File: config.mk
export PLATFORM = ihp-sg13g2
export DESIGN_NAME = tap_stream
export DESIGN_NICKNAME = d
export VERILOG_FILES = /design/src/rtl/tap_stream.sv
export SDC_FILE = /design/constraint.sdc
export NUM_CORES = 1
export LEC_CHECK = 0
export BUFFER_PORTS_ARGS = -buffer_cell sg13g2_buf_1
export CAP_MARGIN = 20
export CORE_ASPECT_RATIO = 0.6
export CORE_UTILIZATION = 50
export DETAILED_ROUTE_END_ITERATION = 7
export PLACE_DENSITY = 0.77
export SYNTH_ARGS = -nofsm -noshare
export SYNTH_HDL_FRONTEND = slang
export SYNTH_SLANG_ARGS = --single-unit
File: constraint.sdc
create_clock -name clk -period 3.2 [get_ports clk]
set_clock_uncertainty 0.15 [all_clocks]
set_input_delay 0.32 -clock clk [delete_from_list [all_inputs] [get_ports clk]]
set_output_delay 0.32 -clock clk [all_outputs]
set_load 0.02 [all_outputs]
File: src/rtl/tap_stream.sv
// Handshaked tap streamer: snapshots the FIR tap bus on start and emits one tap (or mirrored pair sum)
// per accepted beat, tagged with its coefficient index.
module tap_stream #(
    parameter  int DATA_WIDTH = 8,
    parameter  int NUM_TAPS   = 8,
    localparam int IDX_W      = $clog2(NUM_TAPS)
) (
    input  logic                           clk,
    input  logic                           rst,
    input  logic                           start,
    input  logic                           sym_mode,
    input  logic [NUM_TAPS*DATA_WIDTH-1:0] taps_in,
    output logic                           out_valid,
    input  logic                           out_ready,
    output logic [DATA_WIDTH:0]            out_data,
    output logic [IDX_W-1:0]               out_index,
    output logic                           out_last,
    output logic                           busy,
    output logic                           done
);

    typedef enum logic {IDLE, RUN} state_t;

    localparam logic [IDX_W-1:0] LAST_N = IDX_W'(NUM_TAPS - 1);
    localparam logic [IDX_W-1:0] LAST_S = IDX_W'((NUM_TAPS + 1) / 2 - 1);

    state_t                                state_q;
    logic [NUM_TAPS-1:0][DATA_WIDTH-1:0]   snap_q;
    logic                                  mode_q;
    logic                                  done_q;
    logic [IDX_W-1:0]                      k_q;
    logic [IDX_W-1:0]                      k_d;
    logic [IDX_W-1:0]                      mirror;
    logic                                  run;
    logic                                  is_last;
    logic signed [DATA_WIDTH:0]            x_lo;
    logic signed [DATA_WIDTH:0]            x_hi;
    logic signed [DATA_WIDTH:0]            beat;

    assign run     = (state_q == RUN);
    assign is_last = (k_q == (mode_q ? LAST_S : LAST_N));
    assign k_d     = k_q + IDX_W'(1);

    // The packed snapshot layout matches the tap bus slot ordering, so it is captured whole.
    always_ff @(posedge clk or posedge rst) begin
        if (rst) begin
            state_q <= IDLE;
            snap_q  <= '0;
            mode_q  <= 1'b0;
            k_q     <= '0;
            done_q  <= 1'b0;
        end else begin
            done_q <= 1'b0;
            case (state_q)
                IDLE: begin
                    if (start) begin
                        snap_q  <= taps_in;
                        mode_q  <= sym_mode;
                        k_q     <= '0;
                        state_q <= RUN;
                    end
                end
                RUN: begin
                    if (out_ready) begin
                        if (is_last) begin
                            k_q     <= '0;
                            done_q  <= 1'b1;
                            state_q <= IDLE;
                        end else begin
                            k_q <= k_d;
                        end
                    end
                end
                default: state_q <= IDLE;
            endcase
        end
    end

    // The odd-N middle tap mirrors onto itself and passes through undoubled.
    always_comb begin
        mirror = LAST_N - k_q;
        x_lo   = {snap_q[k_q][DATA_WIDTH-1], snap_q[k_q]};
        x_hi   = {snap_q[mirror][DATA_WIDTH-1], snap_q[mirror]};
        beat   = (mode_q && (k_q != mirror)) ? (x_lo + x_hi) : x_lo;
    end

    assign out_valid = run;
    assign busy      = run;
    assign done      = done_q;
    assign out_data  = run ? beat : '0;
    assign out_index = k_q;
    assign out_last  = run & is_last;

endmodule

# == After elaboration in Yosys (flattened, before gate mapping) ==
# Cells that the tools add are included.
# W data, S select, Z words.
# op_classes
mux,18
n_eq_ne,4
bitwise_logic,2
n_lt_le_gt_ge,2
reduce_logical,3
add_sub_neg,3
# ops
operator,count
$bmux W8 S3,2
$mux W9,2
$mux W8,2
$mux W3,4
$add A8 B8 Y9,1
$lt A3 B4 Y1 const B,2
$mux W1,6
$pmux W3 S2,1
$ne A2 B2 Y1 const B,2
$reduce_and A2 Y1,2
$add A3 B1 Y3 const B,1
$eq A3 B3 Y1,1
$ne A3 B3 Y1,1
$sub A3 B3 Y3 const A,1
$pmux W1 S2,1
$and A1 B1 Y1,1
$logic_and A1 B1 Y1,1
$not A1 Y1,1
# totals
output_inout_bits,16
word_cells,44
in_bits,69
regBits,70

# == Longest topological paths before layout ==
# Gate-level depths: netlist of run 1.
# depth
depth_word,6
mapped_depth,12
mapped_depth_nobuf,8

# == Least setup slack after synthesis of run 1 ==
# Ideal clock, no wire load.
# synth_path
kind,flip-flop to output port
start,"reg k_q[2], in the netlist out_index[2]"
end,out out_data[7]
path_stages_with_launch,12
n_path_buf,3
setup_slack_ns,0.953
t_required_ns,2.730
arrival_ns,1.777
cell_sequence,dfrbpq_1 > buf_16 > buf_16 > mux2_1 > mux4_1 > or2_1 > a221oi_1 > a221oi_1 > buf_4 > or4_1 > nand4_1 > mux2_1
# synth_between
elab_chain_len,6
word_cells_on_any_way,10
cone_classes,add/sub (2); eq/ne (1); mux (6); reduce/logical (1)
# synth_lines
element,line,source
from (decl),31,logic [IDX_W-1:0] k_q;
from (signal assigned),70,k_q <= k_d;
$sub A3 B3 Y3,81,mirror = LAST_N - k_q;
$bmux W8 S3,83,"x_hi = {snap_q[mirror][DATA_WIDTH-1], snap_q[mirror]};"
$mux W8 (implied by the code),83,
$add A8 B8 Y9,84,beat = (mode_q && (k_q != mirror)) ? (x_lo + x_hi) : x_lo;
$mux W9 (*),84,
$mux W9 (*),90,assign out_data = run ? beat : '0;
to (decl),15,"output logic [DATA_WIDTH:0] out_data,"
# Mark *: on every way between the ends. The rest lies on a longest branch, timed or not. The select of a mux whose other input is x is not followed.

# == Final worst setup path of run 1 ==
# Ends and elaborated chain as after synthesis.

==> results.cfg, run 1 <==
[cells_and_area]
drive_above_1_share = 0.0378
final_cells = 450
fillers = 677
num_antenna_cells = 0
fin_nets = 511
area_delta_synth_final_pct = 19.3

[route]
num_vias = 2825
routed_wirelength_mm = 13.9
wl_per_cell_um = 30.8
drc_errors = 0
drtIter0Drc = 155
drt_first_pass_iters = 4
vias_per_cell = 6.28
ant_nets = 0

[timing]
maxSlewViolCount = 0
tightestPinTransition_ns = 0.398
min_period_ns = 3.00
slew_headroom = 0.841
rsz0062_at_grt = false
tns_ns = 0
hold_viol_final = 0
fmax_mhz = 333
drv_fanout = 1
period_share = 0.938
finalSetupViolCount = 0

[clock_network]
postCtsResizedCells = 0
cts_buffers = 17
cts-hold-fix-buffers = 0
cts_tree = built
insertion_delay_ns = 0.29
root_buffer = buf_8
htree_levels = 4
clock_path_buffers = 2
clkTransAtPathRegs_ns = 0.03
clock-sinks = 70

[placement]
portBuffers = 84
routabilityCongestion = 0.508
dp_hpwl_mm = 11.0
place_inst = 421

[synth]
synth_cell_types = 28
ys_ff_latch = 70
synthTopCellsByCount = mux2_1 (94), dfrbpq_1 (70), mux4_1 (28)
synth_top_cell_area_share = 0.462
yosysTopAreaCell = dfrbpq_1
syn_area_sq_um = 7430
syn_area_per_cell_sq_um = 23.4
synthTopCellsByArea = dfrbpq_1 (46%), mux2_1 (23%), mux4_1 (14%)
yosysMostFrequentCell = mux2_1
synth_nets = 387
ys_dominant_reg_cell = dfrbpq_1
syn_inst = 318
seq_area_frac_synth = 0.462
ys_warn_count = 1

[floorplan]
die_y_um = 129
design.portCount = 85
taps = 0
dieArea_sq_um = 24900
initial_core_util = 0.522
num_rows = 24
dieWidth_um = 192
core-area_sq_um = 14200

[worst_setup_path]
cp.depth = 11
crit_arrival_ns = 2.53
crit_path_frequent_cell = buf_1
crit_required_ns = 2.73
reg2reg_depth = 8
start_kind = register
crit_chain = buf_1, buf_1, mux2_1, mux4_1, a221oi_1, a221oi_1, buf_1, o21ai_1, nand4_1, mux2_1, buf_1
crit_fanout = 8
critPathKind = register to output port
crit_slowest_cell = buf_1
cp_top_family = buffers and inverters
max_stage_delay_ns = 0.29
end_kind = output port
path_buf_inv = 4

[global_route]
track_usage = 0.0793
grt_pass1_wl_mm = 21.7
grt_start_max_net_pins = 17
grt_pass1_vias = 3234
antenna_found_initial = 0
grt-ovfl-total = 0

[run_status]
status = complete, but fails checks
violations = max-fanout violations

[flow_run]
drv_cap = 0

[worst_hold_path]
hold_path_depth = 3
hold_path.class = primary input to register
## placed cells by master, fill, tap and decap left out, types with 4 or more instances in the layout
master and count:
nor3_1 4, a21oi_1 10, mux2_1 94, or2_1 4, nor2_1 17, and2_1 9, xor2_1 5, buf_1 130
dfrbpq_1 70, o21ai_1 12, nand2_1 13, mux4_1 28, nand3_1 6, inv_1 17, buf_16 16
## final timing paths
path                            slack, ns         start           to
worst min register to register       0.18    snap_q[14]   snap_q[14]
min in group asynchronous            0.20           rst   snap_q[12]
worst max-delay path                 0.20  out_index[2]  out_data[7]
worst max register to register       1.28  out_index[2]         busy
max in group asynchronous            1.81           rst   snap_q[34]
worst min-delay path                 0.04      sym_mode       mode_q
## layout make-up
type,count,area [sq um],share of cell area
clock buffers,17,749,0.0845
clock inverters,10,54.4,0.00614
inverters,7,38.1,0.00430
multi-input cells,216,3650,0.412
flip-flops and latches,70,3430,0.387
repair buffers,130,943,0.106
## state kept, by name, indices dropped and copies added, names as in the netlist
signal	cells
done	1
snap_q	64
mode_q	1
out_index	3
busy	1
## logic make-up (layout without fill, tap and decap cells)
| family | Yosys count | in the layout | share of synthesized area |
|---|---|---|---|
| buffers and inverters | 32 | 164 | 0.0469 |
| multiplexers | 122 | 122 | 0.373 |
| XOR/XNOR | 7 | 7 | 0.0137 |
| AO/OA/AOI/OAI | 26 | 26 | 0.0342 |
| flip-flops | 70 | 70 | 0.462 |
| AND/OR/NAND/NOR | 61 | 61 | 0.0703 |
## through the flow
step           cell area [sq um]  utilization  hold slack, ns  setup slack, ns
6_report                    8870        0.623          0.0359            0.197
2_1_floorplan               7430            -           0.158            0.953
3_3_place_gp                8050        0.565           0.173            0.553
4_1_cts                     8850        0.622          0.0212            0.125
3_5_place_dp                8050        0.565           0.172            0.449
5_1_grt                     8870        0.623          0.0243          0.00582
## tightest hold or removal path: cells and delay by family
| kind | cells | cell delay [ns] |
|---|---|---|
| and+or+nand+nor | 1 | 0.03 |
| buffers and inverters | 1 | 0.05 |
| AOI/OAI and AO/OA | 1 | 0.04 |
## routing by layer
layer   wire (um)  share of wire  track usage  vias to the layer above
Metal5          0              0            0                        -
Metal4        250          0.018            0                        0
Metal3       7150           0.52        0.145                       44
Metal2       6460           0.47        0.175                     1264
Metal1          -              -            -                     1517
## timing repair
action                                 4_1_cts  5_1_grt
endpoints found under the hold margin        0        0
setup endpoints to repair                    0        1
setup buffers                                0        2
Power of run 1 is left out: the tool's default activity adds up to more than one toggle a clock period on the data nets, which glitch-free logic cannot reach.
==> inputs of run 2 (changes only) <==
Settings changed: REMOVE_ABC_BUFFERS set to 1.
Clock period 3.2 ns to 3.7 ns, I/O delays scaled along.
==> run 2 against run 1 <==
Against the previous run: the flow still finishes with violations (max-fanout violations); sequential cell count unchanged; critical path type unchanged; largest cell class unchanged; die area is the same; non-clock buffer count is 8 lower; worst setup slack improved by 0.43 ns; hold slack better by 0.075 ns; global-route usage down 0.068 points; cell count decreased by 1.8%; core utilization is 0.41 points lower; register-to-register slack improved by 0.92 ns; critical path depth is the same.
==> results.cfg, run 2 (synthesis gave the netlist of run 1 again) <==
[run_status]
status = complete, but fails checks
violations = max-fanout violations

[route]
ant_nets = 0
num_vias = 2874
vias_per_cell = 6.50
drt_first_pass_iters = 4
routed_wirelength_mm = 14.0
drc_errors = 0
drtIter0Drc = 180
wl_per_cell_um = 31.7

[worst_setup_path]
crit_start = out_index[1]
reg2reg_depth = 4
crit_arrival_ns = 2.55
end_kind = output port
cp-endpoint = out_data[7]
crit_chain = buf_1, buf_1, mux4_1, mux2_1, and2_1, a221oi_1, a221oi_1, o21ai_1, nand4_1, mux2_1, buf_1
r2r_start = busy
crit_fanout = 7
critPathKind = register to output port
max_stage_delay_ns = 0.28
crit_path_frequent_cell = buf_1
start_kind = register
crit_required_ns = 3.18
ff2ff_setup_slack_ns = 2.20
r2r_end = snap_q[54]
crit_slowest_cell = dfrbpq_1

[clock_network]
postCtsResizedCells = 0
insertion_delay_ns = 0.29
clock-sinks = 70
cts_post_setup_buffers_inserted = 0
cts-hold-fix-buffers = 0
root_buffer = buf_8
clkTransAtPathRegs_ns = 0.03
cts_tree = built
htree_levels = 4
cts_buffers = 17
clock_path_buffers = 2

[timing]
hold_viol_final = 0
maxSlewViolCount = 0
whs_ns = 0.111
fmax_mhz = 325
slew_headroom = 0.854
finalSetupViolCount = 0
tns_ns = 0
rsz0062_at_grt = false
period_share = 0.830
min_period_ns = 3.07
tightestPinTransition_ns = 0.367
drv_fanout = 1

[cells_and_area]
num_antenna_cells = 0
final_cell_mix = buf_1 (122), mux2_1 (94), dfrbpq_1 (70)
multi_input_area_sq_um = 3650
final_cells = 442
fin_nets = 503
final_common_cell = buf_1
area_delta_synth_final_pct = 18.6
regMostFlops = snap_q
largest_reg_flops = 64
seqCellArea_sq_um = 3430
fillers = 703
drive_above_1_share = 0.0385

[placement]
place_inst = 415
dp_hpwl_mm = 11.0
routabilityCongestion = 0.512
portBuffers = 84

[global_route]
grt_start_max_net_pins = 17
antenna_found_initial = 0
use_metal4 = 0
grt_pass1_vias = 3237
grtUsagemetal2 = 0.181
grt_pass1_wl_mm = 21.9
grt_use_metal3 = 0.138
grt-ovfl-total = 0
busiest_layer = Metal2
track_usage = 0.0786

[floorplan]
taps = 0
num_rows = 24
die_y_um = 129
initial_core_util = 0.522
dieWidth_um = 192
core-area_sq_um = 14200
dieArea_sq_um = 24900
design.portCount = 85

[worst_hold_path]
hold_path.class = primary input to register

[flow_run]
drv_cap = 0
## run 2: worst min path at each step
stage                 from          to  cells past startpoint
2_1_floorplan   snap_q[16]  snap_q[16]                      1
3_3_place_gp    snap_q[28]  snap_q[28]                      1
4_1_cts        taps_in[29]  snap_q[29]                      2
3_5_place_dp    snap_q[12]  snap_q[12]                      1
5_1_grt        taps_in[19]  snap_q[19]                      2
6_report        taps_in[6]   snap_q[6]                      2
## run 2: layout make-up
class / instances / share of cell area
Multi-Input combinational cell: 216 / 0.415
Clock buffer: 17 / 0.0851
Sequential cell: 70 / 0.389
Clock inverter: 10 / 0.00618
Inverter: 7 / 0.00433
Timing Repair Buffer: 122 / 0.101
## run 2: through the flow
stage / area [sq um] / setup WS, ns / util
CTS: 8810 / 0.610 / 0.619
global placement: 8000 / 1.07 / 0.562
finish: 8810 / 0.627 / 0.619
detailed placement: 8000 / 0.964 / 0.562
floorplan: 7120 / 0.647 / -
global route: 8810 / 0.441 / 0.619
## run 2: critical path, delay by kind of cell, from the launching register on
kind                   cells  cell delay, ns
buffers and inverters      3            0.59
and+or+nand+nor            2            0.27
muxes                      3            0.56
DFF                        1            0.28
AOI/OAI and AO/OA          3            0.55
## run 2: per-layer routing
layer	share of wire	wire length (um)
Metal2	0.49	6870
Metal4	0.018	251
Metal5	0.00086	12
Metal3	0.49	6870
Power of run 2 is left out for the same reason.
